### src/rtl/npu_dma_pkg.sv
// Shared types and defaults for the NPU DMA loader slice.
package npu_dma_pkg;

  typedef enum logic [1:0] {
    IDLE,
    RUN,
    DRAIN,
    DONE
  } dma_state_e;

  localparam int unsigned DMA_ADDR_STEP = 4;

endpackage

### src/rtl/npu_dma_fifo.sv
// Read-data FIFO for the DMA loader; the head word is visible without a pop.
module npu_dma_fifo #(
  parameter int unsigned DWidth = 32,
  parameter int unsigned DEPTH  = 4
) (
  input  logic                       clk,
  input  logic                       rst_n,
  input  logic                       push,
  input  logic [DWidth-1:0]          wdata,
  input  logic                       pop,
  output logic [DWidth-1:0]          rdata,
  output logic [$clog2(DEPTH):0]     count,
  output logic                       empty,
  output logic                       full
);

  localparam int unsigned AW = $clog2(DEPTH);

  logic [DWidth-1:0] mem_q [DEPTH];
  logic [AW-1:0]     wr_ptr_q, rd_ptr_q;
  logic [AW:0]       count_q;
  logic              do_push, do_pop;

  assign empty   = (count_q == '0);
  assign full    = (count_q == (AW+1)'(DEPTH));
  assign count   = count_q;
  assign rdata   = mem_q[rd_ptr_q];
  assign do_push = push && !full;
  assign do_pop  = pop && !empty;

  always_ff @(posedge clk) begin
    if (do_push) begin
      mem_q[wr_ptr_q] <= wdata;
    end
  end

  always_ff @(posedge clk or negedge rst_n) begin
    if (!rst_n) begin
      wr_ptr_q <= '0;
      rd_ptr_q <= '0;
      count_q  <= '0;
    end else begin
      if (do_push) wr_ptr_q <= wr_ptr_q + AW'(1);
      if (do_pop)  rd_ptr_q <= rd_ptr_q + AW'(1);
      case ({do_push, do_pop})
        2'b10:   count_q <= count_q + (AW+1)'(1);
        2'b01:   count_q <= count_q - (AW+1)'(1);
        default: count_q <= count_q;
      endcase
    end
  end

endmodule

### src/rtl/npu_dma_loader.sv
// Copies a block of words from an OBI-style read port into consecutive NPU
// addresses, sharing the NPU port with a host master that always wins.
module npu_dma_loader
  import npu_dma_pkg::*;
#(
  parameter int unsigned DWidth     = 32,
  parameter int unsigned FIFO_DEPTH = 4,
  parameter int unsigned LEN_W      = 16,
  parameter int unsigned ADDR_STEP  = DMA_ADDR_STEP
) (
  input  logic              clk_i,
  input  logic              rst_ni,
  input  logic              host_cen_i,
  input  logic              host_wen_i,
  input  logic [DWidth-1:0] host_addr_i,
  input  logic [DWidth-1:0] host_wdata_i,
  output logic [DWidth-1:0] host_rdata_o,
  input  logic              dma_start_i,
  input  logic [DWidth-1:0] dma_src_i,
  input  logic [DWidth-1:0] dma_dst_i,
  input  logic [LEN_W-1:0]  dma_len_i,
  output logic              dma_busy_o,
  output logic              dma_done_o,
  output logic              mem_req_o,
  output logic [DWidth-1:0] mem_addr_o,
  input  logic              mem_gnt_i,
  input  logic              mem_rvalid_i,
  input  logic [DWidth-1:0] mem_rdata_i,
  output logic              npu_cen_o,
  output logic              npu_wen_o,
  output logic [DWidth-1:0] npu_addr_o,
  output logic [DWidth-1:0] npu_wdata_o,
  input  logic [DWidth-1:0] npu_rdata_i
);

  localparam int unsigned       CW      = $clog2(FIFO_DEPTH) + 1;
  localparam logic [CW:0]       DEPTH_C = (CW+1)'(FIFO_DEPTH);
  localparam logic [DWidth-1:0] STEP    = DWidth'(ADDR_STEP);

  dma_state_e        state_q, state_d;
  logic [DWidth-1:0] src_ptr_q, dst_ptr_q;
  logic [LEN_W-1:0]  len_q, issued_q, written_q;
  logic [CW-1:0]     outstanding_q, fifo_count;
  logic [CW:0]       credits_used;
  logic [DWidth-1:0] fifo_head;
  logic              fifo_empty, fifo_full;
  logic              active, start_ok, grant, push, pop;

  assign active       = (state_q == RUN) || (state_q == DRAIN);
  assign start_ok     = (state_q == IDLE) && dma_start_i;
  assign credits_used = {1'b0, outstanding_q} + {1'b0, fifo_count};

  // Credits count words in flight plus words buffered, so a request is only
  // raised when its response is guaranteed a FIFO slot.
  assign mem_req_o  = (state_q == RUN) && (issued_q < len_q) && (credits_used < DEPTH_C);
  assign mem_addr_o = src_ptr_q;
  assign grant      = mem_req_o && mem_gnt_i;
  assign push       = mem_rvalid_i && active && (outstanding_q != '0) && !fifo_full;
  assign pop        = active && !host_cen_i && !fifo_empty;

  assign host_rdata_o = npu_rdata_i;

  npu_dma_fifo #(
    .DWidth (DWidth),
    .DEPTH  (FIFO_DEPTH)
  ) u_fifo (
    .clk   (clk_i),
    .rst_n (rst_ni),
    .push  (push),
    .wdata (mem_rdata_i),
    .pop   (pop),
    .rdata (fifo_head),
    .count (fifo_count),
    .empty (fifo_empty),
    .full  (fifo_full)
  );

  always_ff @(posedge clk_i or negedge rst_ni) begin
    if (!rst_ni) state_q <= IDLE;
    else         state_q <= state_d;
  end

  always_comb begin
    state_d    = state_q;
    dma_busy_o = 1'b0;
    dma_done_o = 1'b0;
    case (state_q)
      IDLE: begin
        if (dma_start_i) state_d = (dma_len_i == '0) ? DONE : RUN;
      end
      RUN: begin
        dma_busy_o = 1'b1;
        if (issued_q == len_q) state_d = DRAIN;
      end
      DRAIN: begin
        dma_busy_o = 1'b1;
        if (written_q == len_q) state_d = DONE;
      end
      DONE: begin
        dma_done_o = 1'b1;
        state_d    = IDLE;
      end
      default: state_d = IDLE;
    endcase
  end

  always_ff @(posedge clk_i or negedge rst_ni) begin
    if (!rst_ni) begin
      src_ptr_q     <= '0;
      dst_ptr_q     <= '0;
      len_q         <= '0;
      issued_q      <= '0;
      written_q     <= '0;
      outstanding_q <= '0;
    end else if (start_ok) begin
      src_ptr_q     <= dma_src_i;
      dst_ptr_q     <= dma_dst_i;
      len_q         <= dma_len_i;
      issued_q      <= '0;
      written_q     <= '0;
      outstanding_q <= '0;
    end else begin
      if (grant) begin
        src_ptr_q <= src_ptr_q + STEP;
        issued_q  <= issued_q + LEN_W'(1);
      end
      if (grant && !push)      outstanding_q <= outstanding_q + CW'(1);
      else if (!grant && push) outstanding_q <= outstanding_q - CW'(1);
      if (pop) begin
        dst_ptr_q <= dst_ptr_q + STEP;
        written_q <= written_q + LEN_W'(1);
      end
    end
  end

  always_comb begin
    npu_cen_o   = 1'b0;
    npu_wen_o   = 1'b0;
    npu_addr_o  = '0;
    npu_wdata_o = '0;
    if (host_cen_i) begin
      npu_cen_o   = 1'b1;
      npu_wen_o   = host_wen_i;
      npu_addr_o  = host_addr_i;
      npu_wdata_o = host_wdata_i;
    end else if (pop) begin
      npu_cen_o   = 1'b1;
      npu_wen_o   = 1'b1;
      npu_addr_o  = dst_ptr_q;
      npu_wdata_o = fifo_head;
    end
  end

endmodule

### config.mk
export PLATFORM = asap7
export DESIGN_NAME = npu_dma_loader
export DESIGN_NICKNAME = d
export VERILOG_FILES = /design/src/rtl/npu_dma_pkg.sv /design/src/rtl/npu_dma_fifo.sv /design/src/rtl/npu_dma_loader.sv
export SDC_FILE = /design/constraint.sdc
export NUM_CORES = 1
export LEC_CHECK = 0
export ABC_AREA = 0
export BUFFER_PORTS_ARGS = -buffer_cell BUFx4_ASAP7_75t_R
export CORE_UTILIZATION = 54
export CORNER = BC
export CTS_CLUSTER_SIZE = 12
export DETAILED_ROUTE_END_ITERATION = 8
export PLACE_DENSITY = 0.87
export SYNTH_ARGS = -nofsm -noshare
export SYNTH_HDL_FRONTEND = slang
export SYNTH_HIERARCHICAL = 1
export SYNTH_MINIMUM_KEEP_SIZE = 0
export SYNTH_SLANG_ARGS = --single-unit
### constraint.sdc
# times in ps, capacitances in fF
create_clock -name clk_i -period 400 [get_ports clk_i]
set_clock_uncertainty 10 [all_clocks]
set_input_delay 40 -clock clk_i [delete_from_list [all_inputs] [get_ports clk_i]]
set_output_delay 40 -clock clk_i [all_outputs]
set_load 0.5 [all_outputs]
-- Word level (Yosys, flattened, before mapping)
Memory sizes are Yosys's and may differ from the RTL's.
Index checks and enable logic that the tools add are counted.
- order comparisons: 2
- multiplexer cells: 28
- reduce and logical (&&, ||, !) cells: 29
- equality and inequality tests: 11
- add/subtract/negate cells: 11
- operators by type and width (cell ; number):
    $mux W32 ; 8
    $add A32 B3 Y32 const B ; 2
    $mux W16 ; 4
    $add A16 B1 Y16 const B ; 2
    $eq A16 B16 Y1 ; 2
    $logic_not A16 Y1 ; 1
    $lt A16 B16 Y1 ; 1
    $logic_and A1 B1 Y1 ; 13
    $mux W3 ; 3
    $mux W2 ; 4
    $pmux W2 S4 ; 1
    $mux W1 ; 7
    $add A3 B1 Y3 const B ; 2
    $eq A2 B2 Y1 const B ; 3
    $pmux W3 S2 ; 1
    $reduce_bool A2 Y1 ; 3
    $reduce_bool A3 Y1 ; 2
    $sub A3 B1 Y3 const B ; 2
    $logic_not A1 Y1 ; 5
    $add A2 B1 Y2 const B ; 2
    $add A3 B3 Y4 ; 1
    $eq A2 B1 Y1 const B ; 2
    $lt A4 B3 Y1 const B ; 1
    $ne A2 B1 Y1 const B ; 2
    7 further kinds ; 7
- logic and storage cells: 92
- bits of input ports: 215
- flip-flop bits (word level): 124
- bits in writable memories: 128
- memories kept: 1
- output and inout bits: 133
- memory list (name ; words ; width ; read ports ; clocked after memory_dff ; wr ports ; line ; RTL):
    u_fifo.mem_q ; 4 ; 32 ; 1 ; 0 ; 1 ; npu_dma_fifo.sv:19 ; logic [DWidth-1:0] mem_q [DEPTH];

-- Longest topological paths before layout
Gate-level depths: netlist (run 1).
- depth in word-level cells: 9
- gate-level depth with buffers: 11
- depth with buffers taken out: 9

-- By module
The synthesis (run 1) kept the hierarchy.
- by module, submodules not included (module ; area an instance (µm²) ; instances ; cells an instance ; sequential area each (µm²)):
    npu_dma_loader ; 118.113 ; 1 ; 914 ; 44.352
    npu_dma_fifo ; 90.221 ; 1 ; 708 ; 39.978

-- Worst setup path before layout (run 1)
No wires, ideal clock.
- kind: register -> register
- start point: reg u_fifo.count_q[0], in the netlist u_fifo/count[0]
- end point: reg written_q[15]
- setup time: 14.6 ps
- stages on the path, launching flop included: 11
- period minus slack after synthesis: 350.0 ps
- required time: 375.4 ps
- arrival: 325.4 ps
- buffers on the path: 1
- setup slack: 50.0 ps
- path through: DFFASRHQNx1 -> AND3x1 -> BUFx2 -> OR2x2 -> OR5x1 -> OR4x1 -> OR4x1 -> OR3x1 -> OR4x1 -> XOR2x2 -> AND2x2
- longest elaborated chain between the ends: 4
- ends and longest elaborated chain (item ; line ; RTL):
    from (decl) ; npu_dma_fifo.sv:21 ; logic [AW:0] count_q;
    from (signal assigned) ; npu_dma_fifo.sv:46 ; 2'b10: count_q <= count_q + (AW+1)'(1);
    from (signal assigned) ; npu_dma_fifo.sv:47 ; 2'b01: count_q <= count_q - (AW+1)'(1);
    from (signal assigned) ; npu_dma_fifo.sv:48 ; default: count_q <= count_q;
    $logic_not A3 Y1 ; npu_dma_fifo.sv:24 ; assign empty = (count_q == '0);
    named net fifo_empty ; npu_dma_loader.sv:46 ; logic fifo_empty, fifo_full;
    $logic_not A1 Y1 ; npu_dma_loader.sv:59 ; assign pop = active && !host_cen_i && !fifo_empty;
    $logic_and A1 B1 Y1 ; npu_dma_loader.sv:59 ;
    $reduce_bool A2 Y1 (no line) ; n/a ;
    to (signal assigned) ; npu_dma_loader.sv:131 ; written_q <= written_q + LEN_W'(1);
    to (decl) ; npu_dma_loader.sv:42 ; logic [LEN_W-1:0] len_q, issued_q, written_q;
The timed path passes the listed nets, and every way through them passes these cells.
A chain may end at the register's enable or synchronous reset.

-- Worst setup path in the final report (run 1)
- start point: reg u_fifo.count_q[1], in the netlist u_fifo/count[1]
- end point: out npu_addr_o[10]
- longest elaborated chain between the ends: 5
- ends and longest elaborated chain (item ; line ; RTL):
    $logic_not A3 Y1 ; npu_dma_fifo.sv:24 ;
    named net fifo_empty ; npu_dma_loader.sv:46 ;
    $logic_not A1 Y1 ; npu_dma_loader.sv:59 ;
    $logic_and A1 B1 Y1 ; npu_dma_loader.sv:59 ;
    $mux W32 ; npu_dma_loader.sv:146 ; end else if (pop) begin
    $mux W32 ; npu_dma_loader.sv:141 ; if (host_cen_i) begin
    to (decl) ; npu_dma_loader.sv:31 ; output logic [DWidth-1:0] npu_addr_o,
The timed path passes the listed nets, and every way through them passes these cells.

==> results of run 1 <==
## how the worst max path moves through the flow
stage / end / depth (start not counted) / from / slack [ps]
floorplan: written_q[15]$_DFFE_PN0P_ / 10 / u_fifo/count[0]$_DFFE_PN0P_ / 50
global placement: written_q[15]$_DFFE_PN0P_ / 9 / u_fifo/count[1]$_DFFE_PN0P_ / 54
detailed placement: written_q[15]$_DFFE_PN0P_ / 9 / u_fifo/count[1]$_DFFE_PN0P_ / 51
CTS: npu_addr_o[10] / 7 / u_fifo/count[1]$_DFFE_PN0P_ / 19
global route: npu_addr_o[10] / 7 / u_fifo/count[1]$_DFFE_PN0P_ / 7
finish: npu_addr_o[10] / 7 / u_fifo/count[1]$_DFFE_PN0P_ / 18
## flip-flops by register name (all words and copies together), names as in the netlist
register and count:
issued_q 16, mem_addr_o 32, u_fifo/mem_q 128, written_q 16
u_fifo/count 3, state_q 2, outstanding_q 3, u_fifo/rd_ptr_q 2
u_fifo/wr_ptr_q 2, len_q 16, dst_ptr_q 32
## cell usage after synthesis, types with 9 or more instances
master	number	area share, %
BUFx3	10	0.42
NAND2x1	83	3.5
NOR2x1	122	5.1
DFFHQNx1	128	18
DFFASRHQNx1	124	23
AO21x1	259	11
BUFx2	104	3.6
AO32x1	28	1.6
AO21x2	30	1.5
OA21x2	45	2.2
INVx1	201	4.2
OAI21x1	14	0.78
XNOR2x2	24	1.8
OR2x2	29	1.2
XOR2x2	26	2.0
BUFx6f	19	1.3
OR3x1	50	2.1
OA211x2	46	2.6
OR4x1	24	1.2
AO221x1	9	0.63
AND3x1	70	2.9
AND2x2	52	2.2
AO22x1	75	4.7
OR5x1	11	0.62
## critical path, stage by stage (launching register included)
cell	delay [ps]
DFFASRHQNx1	56
AND3x1	30
OR2x2	20
OR2x2	20
INVx2	28
BUFx3	41
AO22x1	28
BUFx4	19
## power by group through the flow
stage                     clock network (mW)  registers, mW  logic (mW)
after floorplan                            0           1.93        2.12
after global routing                   0.949           1.98        2.84
after global placement                     0           1.96        2.49
after CTS                              0.917           1.95        2.70
final                                  0.915           1.96        2.74
after detailed placement                   0           1.97        2.52
## area by class of cell
type / instances / share of cell area, %
multi-input combinational: 1032 / 38.6
sequential: 252 / 31.4
timing repair buffer: 611 / 19.9
inverter: 202 / 3.30
clock buffer: 53 / 3.25
tie: 124 / 2.02
tap: 144 / 1.56
clock inverter: 1 / 0.0434
## per-layer routing
| metal | global-route usage, % | part of all wire [%] | routed length [um] |
|---|---|---|---|
| M7 | 0 | 0 | 0 |
| M6 | 0.570 | 0.47 | 24 |
| M5 | 2.94 | 4.1 | 209 |
| M4 | 3.64 | 13 | 685 |
| M3 | 26.4 | 49 | 2500 |
| M2 | 29.4 | 34 | 1730 |
## stage by stage
step                instance area [um^2]  hold slack [ps]  power [mW]  std cells  utilization (%)
floorplan                            214             13.1        4.05       1744                -
global placement                     238             34.4        4.45       2058             62.4
detailed placement                   238             34.6        4.50       2058             62.4
CTS                                  269            0.221        5.56       2415             70.5
global route                         269            0.641        5.77       2419             70.6
finish                               269            -3.55        5.61       2419             70.6
## cells by family (layout without fill, tap and decap cells)
family	Yosys count	count (layout)	share of synthesized area, %
other	2	124	0.0420
flip-flops	252	252	40.5
buffers and inverters	336	867	9.69
AO/OA/AOI/OAI	518	518	25.7
adder cells (fa/ha/maj)	2	2	0.126
AND/OR/NAND/NOR	461	461	20.0
XOR/XNOR	51	51	3.93
## what timing repair did
item / CTS / global route
hold buffers: 303 / 4
hold endpoints to repair: 215 / 8
setup buffers: 0 / 0
==> key figures, run 1 <==
Global route
  – Total grt overflow: 0
  – Overall fraction of global-route tracks in use: 12.8%
  – Maximum number of pins on one net before global-route repair: between 100 and 150
  – Vias in the first global route: 16,300
  – Global-route wire length before repair: 7990 um

Finish
  – ANT cells: 0
  – Layout Nets: 2,467
  – Commonest cells after routing, fill and taps aside: BUFx2 (314), BUFx4 (286), AO21x1 (259), INVx1 (200), DFFHQNx1 (128)
  – Area growth, synth to finish: 29.1%
  – Proportion of layout cells with a drive suffix above 1: about two fifths
  – Total area of multi-input combinational cells: 104 um^2
  – Most common cell after layout, fill and taps aside: BUFx2
  – Storage cell area: 84.3 um^2
  – Filler cell count: ~1,600

STA
  – Final critical delay including setup and external delays: 382 ps
  – Slew at the pin closest to its max-slew limit: about 340 ps
  – RSZ-0062 raised after global routing: no
  – Worst relative slew slack: -6.72%
  – Slew Viols, Final: 67
  – Worst hold slack: -3.55 ps
  – Number of setup violations in the final report: 0
  – Maximum frequency from static timing analysis: ~2.6 GHz
  – Post-route setup slack: roughly 18 ps
  – Setup_tns: 0 ps
  – Number of hold violations in the final report: 2
  – Post-route clock period utilization: 95.5%

Power
  – Switching share of total power: 34.1%
  – Worst VDD drop: between 7 and 8 mV
  – Sequential share of power: 34.9%
  – Switching power total: 1.91 mW
  – Static Leak: between 100 and 150 nW
  – Power density over the cells: about 21,000 nW/um^2
  – Clk pwr share: 16.3%
  – Comb pwr share: between 40% and 50%
  – Internal power: 3.70 mW

Setup path
  – Startpoint class of the critical path: register
  – Arr. time, crit path: between 300 and 400 ps
  – Worst reg2reg endpoint: written_q[15]$_DFFE_PN0P_
  – CP Class: register to output pin
  – Critical path fanouts, max: 37
  – R2R Path Start: u_fifo/count[1]$_DFFE_PN0P_
  – Number of cells on the worst reg-to-reg path: 9
  – CP required: approximately 350 ps
  – Setup crit end kind: output pin
  – Slack of the worst reg-to-reg path: 46 ps

Synthesis
  – Asr flop ratio synth: between 40% and 50%
  – Flip-flop cell with the highest count after synthesis: DFFHQNx1
  – Synthesized cell area: roughly 210 um^2
  – Synthesized instance count: between 1,500 and 2,000
  – Post-synthesis sequential area ratio: 40.5%
  – Average instance area after synthesis: approximately 0.13 um^2
  – Yosys warns: 33
  – Distinct cell type count after synthesis: 39
  – Flip-flop and latch count after synthesis: ~250

Detailed routing
  – Wire length per cell: between 2 and 2.5 um
  – Wire length after detailed routing: approximately 5000 um
  – Final ANT Viol Nets: 0
  – Number of detailed-route iterations in the first pass: 4
  – Vias per Instance: 7.30
  – Via total after detailed routing: 17,700
  – Drt drc: 0
  – Number of DRC markers in iteration 0: between 300 and 400

Clock tree
  – TritonCTS clock tree: done
  – Post-CTS sizing: 0
  – Total CTS buffers: 29
  – Clock buffer depth: 3
  – Library cell used as clock root buffer: BUFx4
  – Sink count of the clock tree: between 200 and 300
  – H-tree level count: 1
  – Clock transition at path regs: between 10 and 15 ps
  – Skew-Pair Late Insertion Delay: 79 ps

Flow run
  – Number of max-capacitance violations reported: 0

Die
  – Die outline height: around 22 um
  – Number of standard-cell rows in the floorplan: 72
  – Width of the die: 21.6 um
  – Area of the die: 468 um^2
  – Boundary Pins: roughly 350
  – Core outline area: roughly 380 um^2
  – Starting Density: between 50 and 60%

Worst hold path
  – Min-delay worst type: input port to async pin

Placement
  – Minimum setup slack after placement: between 50 and 60 ps
  – Sum of net half-perimeters after detailed placement: approximately 3300 um
  – Port bufs: 283
  – Weighted congestion at the end of routability-driven global placement: between 0.5 and 0.6

Run status
  – Status: finished with violations
  – Violated checks: negative hold slack, max-slew violations
(Power assumes the default switching activity.)
==> run 2, diff against run 1 <==
Settings changed: PLACE_DENSITY 0.87 to default, PLACE_DENSITY_LB_ADDON from default to 0.05.
==> key figures, run 2 (synthesis results as in run 1) <==
Finish
  – Final Cell Area: between 200 and 300 um^2
  – Commonest cells after routing, fill and taps aside: BUFx2 (323), BUFx4 (287), AO21x1 (259), INVx1 (201), DFFHQNx1 (128)
  – ANT cells: 0
  – Most common cell after layout, fill and taps aside: BUFx2
  – Register with the most flip-flops: u_fifo/mem_q
  – Area growth, synth to finish: 29.0%
  – Layout Nets: roughly 2,500
  – Proportion of layout cells with a drive suffix above 1: 41.0%
  – Final standard cell utilization of the core: a little over two thirds
  – Flip-flop count of the largest register after layout: approximately 130

Die
  – Core outline area: around 380 um^2
  – Die outline height: around 22 um
  – Boundary Pins: around 350
  – Area of the die: 468 um^2
  – Starting Density: 54.7%
  – Width of the die: 21.6 um
  – Number of standard-cell rows in the floorplan: 72

Power
  – Total design power: 5.44 mW
  – Internal power: approximately 3.6 mW
  – Power density over the cells: between 20,000 and 25,000 nW/um^2
  – Switching power total: about 1.9 mW
  – Switching share of total power: 34.6%
  – Comb pwr share: between 40% and 50%
  – Sequential share of power: about 36%
  – Static Leak: approximately 150 nW
  – Clk pwr share: 14.5%
  – Worst VDD drop: 6.03 mV

STA
  – Setup_tns: 0 ps
  – RSZ-0062 raised after global routing: no
  – Worst relative slew slack: between 40% and 50%
  – Number of setup violations in the final report: 0
  – Post-route clock period utilization: a little over nine tenths
  – Maximum frequency from static timing analysis: between 2 and 3 GHz
  – Number of hold violations in the final report: 0
  – Slew at the pin closest to its max-slew limit: about 180 ps
  – Final critical delay including setup and external delays: ~380 ps
  – Slew Viols, Final: 0

Global route
  – Global-route wire length before repair: between 7000 and 8000 um
  – Total grt overflow: 0
  – Maximum number of pins on one net before global-route repair: 91
  – Vias in the first global route: around 16,000
  – Overall fraction of global-route tracks in use: around 13%

Setup path
  – Startpoint class of the critical path: register
  – Setup crit end kind: output pin
  – CP required: 350 ps
  – Arr. time, crit path: ~330 ps
  – Critical path fanouts, max: 35
  – CP Class: register to output pin

Detailed routing
  – M3 Wirelength: 2320 um
  – Wire length per cell: 2.05 um
  – Final ANT Viol Nets: 0
  – Routed length on M4: just over 600 um
  – Drt drc: 0
  – Via total after detailed routing: 17,300
  – Number of detailed-route iterations in the first pass: 4
  – Vias per Instance: between 7 and 8
  – M2 Routed Length: 1860 um
  – Number of DRC markers in iteration 0: a little over 400
  – Wire length after detailed routing: 4990 um

Flow run
  – Number of max-capacitance violations reported: 0

Clock tree
  – Post-CTS sizing: 0
  – Post-CTS Repair Setup Buffers: 0
  – TritonCTS clock tree: done
  – Library cell used as clock root buffer: BUFx4
  – Clock transition at path regs: 12 ps
  – Sink count of the clock tree: between 200 and 300
  – Skew-Pair Late Insertion Delay: about 79 ps
  – Clock buffer depth: 3
  – Total CTS buffers: 30
  – H-tree level count: 1

Placement
  – Placed Instance Area: roughly 240 um^2
  – Port bufs: about 280
  – Weighted congestion at the end of routability-driven global placement: 0.574
  – Sum of net half-perimeters after detailed placement: approximately 3300 um

Worst hold path
  – Min-delay worst type: input port to register

Run status
  – Status: finished clean
-- run 2: cell count changes in the layout (fill, tap and decap cells not counted) --
cell / previous run / this run
BUFx8: 34 / 27
BUFx2: 314 / 323
INVx6: 1 / 0
INVx3: 0 / 1
INVx2: 2 / 3
INVx1: 200 / 201
CKINVDCx6p67: 0 / 1
BUFx6f: 7 / 8
BUFx3: 14 / 21
BUFx4: 286 / 287
BUFx4f: 1 / 9
BUFx12: 8 / 0
-- run 2: worst paths after layout --
| kind | slack [ps] | cells after the start | end | start |
|---|---|---|---|---|
| max in group asynchronous | 304 | 5 | dst_ptr_q[1]$_DFFE_PN0P_ | rst_ni |
| hold reg to reg | 35 | 2 | u_fifo/mem_q[1][0]$_DFFE_PP_ | u_fifo/mem_q[1][0]$_DFFE_PP_ |
| hold / removal | 5 | 5 | mem_addr_o[13]$_DFFE_PN0P_ | dma_src_i[13] |
| setup reg to reg | 45 | 9 | written_q[15]$_DFFE_PN0P_ | u_fifo/count[1]$_DFFE_PN0P_ |
| setup / recovery | 20 | 7 | npu_wdata_o[24] | u_fifo/count[1]$_DFFE_PN0P_ |
| min in group asynchronous | 11 | 5 | mem_addr_o[18]$_DFFE_PN0P_ | rst_ni |
-- run 2: through the flow --
step	hold slack, ps	worst slack [ps]	std cells
after floorplan	13.1	50.0	1744
after global placement	34.6	56.1	2062
after detailed placement	35.1	50.7	2062
after CTS	0.110	12.5	2427
after global routing	0.454	1.55	2433
final	4.86	19.6	2433
-- run 2: critical path, cell delays in order, from the launching register on --
cell and delay, ps:
DFFASRHQNx1 55, AND3x1 31, OR2x2 20, OR2x2 20, INVx2 28, BUFx3 41
AO22x1 30, BUFx4 19
-- run 2: power groups by stage --
| stage | clock [mW] | combinational, mW | sequential [mW] |
|---|---|---|---|
| 2_1_floorplan | 0 | 2.12 | 1.93 |
| 3_3_place_gp | 0 | 2.49 | 1.97 |
| 3_5_place_dp | 0 | 2.51 | 1.98 |
| 4_1_cts | 0.793 | 2.68 | 1.95 |
| 5_1_grt | 0.824 | 2.82 | 1.98 |
| 6_report | 0.786 | 2.70 | 1.95 |
-- run 2: per-layer routing --
layer  vias up  GRT usage, %  share of wire, %
M1        6674             -                 -
M2        9248          30.1                37
M3        1122          24.9                47
M4         218          3.29                12
M5          18          2.82               3.9
M6           2         0.122             0.060
M7           -        0.0609             0.060
-- run 2: cell type report --
cell class / count / area, um^2
Fill cell: 2056 / 112
Tap cell: 144 / 4.20
Clock buffer: 52 / 7.12
Multi-Input combinational cell: 1032 / 104
Inverter: 202 / 8.86
Sequential cell: 252 / 84.3
Timing Repair Buffer: 623 / 54.5
Clock inverter: 4 / 0.525
Tie cell: 124 / 5.42
-- run 2: what timing repair did --
action / 4_1_cts / 5_1_grt
endpoints found under the hold margin: 288 / 6
setup endpoints to repair: 0 / 0
hold buffers: 309 / 6
==> run 3, diff against run 2 <==
Settings changed: REMOVE_ABC_BUFFERS from default to 1.
==> key figures, run 3 (synthesis results as in run 1) <==
Clock tree
  – Post-CTS Repair Setup Buffers: 0
  – Clock buffer depth: 3
  – Sink count of the clock tree: 252
  – TritonCTS clock tree: done
  – Total CTS buffers: 30
  – Skew-Pair Late Insertion Delay: ~79 ps
  – Library cell used as clock root buffer: BUFx4
  – Clock transition at path regs: 13 ps
  – Post-CTS sizing: 0
  – H-tree level count: 1

Finish
  – Register with the most flip-flops: u_fifo/mem_q
  – Final Instance Count excl. Fillers: between 2,000 and 2,500
  – Most common cell after layout, fill and taps aside: BUFx2
  – Layout Nets: roughly 2,500
  – Flip-flop count of the largest register after layout: about 130
  – Commonest cells after routing, fill and taps aside: BUFx2 (324), BUFx4 (289), AO21x1 (259), INVx1 (200), DFFHQNx1 (128)
  – Proportion of layout cells with a drive suffix above 1: 41.0%
  – ANT cells: 0
  – Filler cell count: ~2,000
  – Area growth, synth to finish: 29.7%

Die
  – Core outline area: roughly 380 um^2
  – Number of standard-cell rows in the floorplan: just over 70
  – Die outline height: 21.6 um
  – Starting Density: between 50% and 60%
  – Width of the die: approximately 22 um
  – Boundary Pins: roughly 350
  – Area of the die: ~470 um^2

Detailed routing
  – Vias per Instance: ~7.1
  – Final ANT Viol Nets: 0
  – Number of DRC markers in iteration 0: about 370
  – M2 Routed Length: around 1800 um
  – Wire length after detailed routing: 5060 um
  – Number of detailed-route iterations in the first pass: 4
  – M3 Wirelength: 2470 um
  – Wire length per cell: 2.08 um
  – Drt drc: 0
  – Routed length on M4: 506 um
  – Via total after detailed routing: around 17,000

Power
  – Power density over the cells: ~21,000 nW/um^2
  – Total design power: approximately 5.6 mW
  – Worst VDD drop: just over 7 mV
  – Static Leak: 150 nW

Global route
  – Global-route wire length before repair: ~7900 um
  – Overall fraction of global-route tracks in use: 12.8%
  – Maximum number of pins on one net before global-route repair: 91
  – Total grt overflow: 0
  – Vias in the first global route: 16,200

Worst hold path
  – Count of cells along the worst hold path: 6
  – Min-delay worst type: input port to register
  – Hold EP: mem_addr_o[8]$_DFFE_PN0P_
  – Min-delay src: dma_src_i[8]

STA
  – RSZ-0062 raised after global routing: no
  – Slew Viols, Final: 0
  – Maximum frequency from static timing analysis: roughly 2.6 GHz
  – Post-route clock period utilization: between 90% and 100%
  – Slew at the pin closest to its max-slew limit: between 200 and 250 ps
  – Worst relative slew slack: 30.3%
  – Final critical delay including setup and external delays: roughly 380 ps
  – Number of hold violations in the final report: 0
  – Number of setup violations in the final report: 0
  – Worst hold slack: 4.53 ps

Setup path
  – Setup crit end kind: output pin
  – Startpoint class of the critical path: register
  – Slowest cell on crit path: DFFASRHQNx1
  – CP Class: register to output pin
  – Crit path cell chain: AND3x1 -> OR2x2 -> OR2x2 -> INVx2 -> BUFx6f -> AO22x1 -> BUFx4
  – Number of cells on the worst reg-to-reg path: 9
  – R2R Path Start: u_fifo/count[1]$_DFFE_PN0P_
  – Worst reg2reg endpoint: written_q[15]$_DFFE_PN0P_
  – Critical path fanouts, max: 40
  – Cell seen most often among critical-path stages: OR2x2
  – Max stage delay on crit path: 56 ps
  – Slack of the worst reg-to-reg path: 46 ps
  – CP required: between 300 and 400 ps
  – Arr. time, crit path: approximately 330 ps

Flow run
  – Number of max-capacitance violations reported: 0

Placement
  – Weighted congestion at the end of routability-driven global placement: a little under 0.6
  – Port bufs: 283
  – Post-placement cell count: 2,060
  – Sum of net half-perimeters after detailed placement: approximately 3400 um

Run status
  – Status: finished clean
[run 3: cell types whose count changed in the layout (fill, tap and decap cells not counted)]
cell and change:
BUFx2 +1, BUFx3 -7, INVx3 +1, INVx1 -1
BUFx24 +1, BUFx12 +7, BUFx4 +2, INVx2 -1
BUFx8 +2, BUFx4f -7, BUFx6f +1, INVx4 +1
[run 3: how the worst max path moves through the flow]
stage / to / start
6_report: npu_wdata_o[10] / u_fifo/count[1]$_DFFE_PN0P_
3_3_place_gp: written_q[15]$_DFFE_PN0P_ / u_fifo/count[1]$_DFFE_PN0P_
2_1_floorplan: npu_wdata_o[8] / u_fifo/rd_ptr_q[0]$_DFFE_PN0P_
3_5_place_dp: written_q[15]$_DFFE_PN0P_ / u_fifo/count[1]$_DFFE_PN0P_
5_1_grt: npu_wdata_o[15] / u_fifo/count[1]$_DFFE_PN0P_
4_1_cts: npu_wdata_o[10] / u_fifo/count[1]$_DFFE_PN0P_
[run 3: critical path, delay by kind of cell (launching register included)]
family,cells,cell delay (ps)
buffers and inverters,3,84
flip-flops,1,56
AO/OA/AOI/OAI,1,29
AND/OR/NAND/NOR,3,71
[run 3: layout make-up]
cell class | count | area (um^2) | share of cell area [%]
clock buffers | 51 | 8.43 | 3.12
clock inverters | 4 | 0.583 | 0.216
inverters | 202 | 8.86 | 3.28
multi-input cells | 1032 | 104 | 38.4
flip-flops and latches | 252 | 84.3 | 31.2
well taps | 144 | 4.20 | 1.55
tie cells | 124 | 5.42 | 2.01
repair buffers | 624 | 54.6 | 20.2
[run 3: metrics by stage]
step | setup slack, ps | utilization (%) | setup TNS [ps] | cell area [um^2]
4_1_cts | 21.0 | 70.7 | 0 | 269
2_1_floorplan | -77.8 | - | -2251 | 202
3_3_place_gp | 56.5 | 62.5 | 0 | 238
5_1_grt | 4.14 | 70.9 | 0 | 270
3_5_place_dp | 53.8 | 62.5 | 0 | 238
6_report | 16.5 | 70.9 | 0 | 270
[run 3: timing repair]
item | in CTS | in global routing
setup endpoints to repair | 0 | 0
endpoints found under the hold margin | 268 | 11
hold buffers | 307 | 11
[run 3: metal layers]
| metal | track usage, % | share of wire (%) | vias to the layer above |
|---|---|---|---|
| M7 | 0 | 0 | - |
| M6 | 1.06 | 0.83 | 0 |
| M5 | 3.21 | 5.3 | 34 |
| M4 | 3.41 | 10 | 274 |
| M3 | 26.5 | 49 | 1134 |
| M2 | 28.5 | 35 | 9123 |
| M1 | - | - | 6674 |
[run 3: report_power, final]
part,internal [mW],leakage (nW),switching [mW]
combinational,1.53,109,1.17
clock,0.552,7.64,0.360
sequential,1.59,33.6,0.368
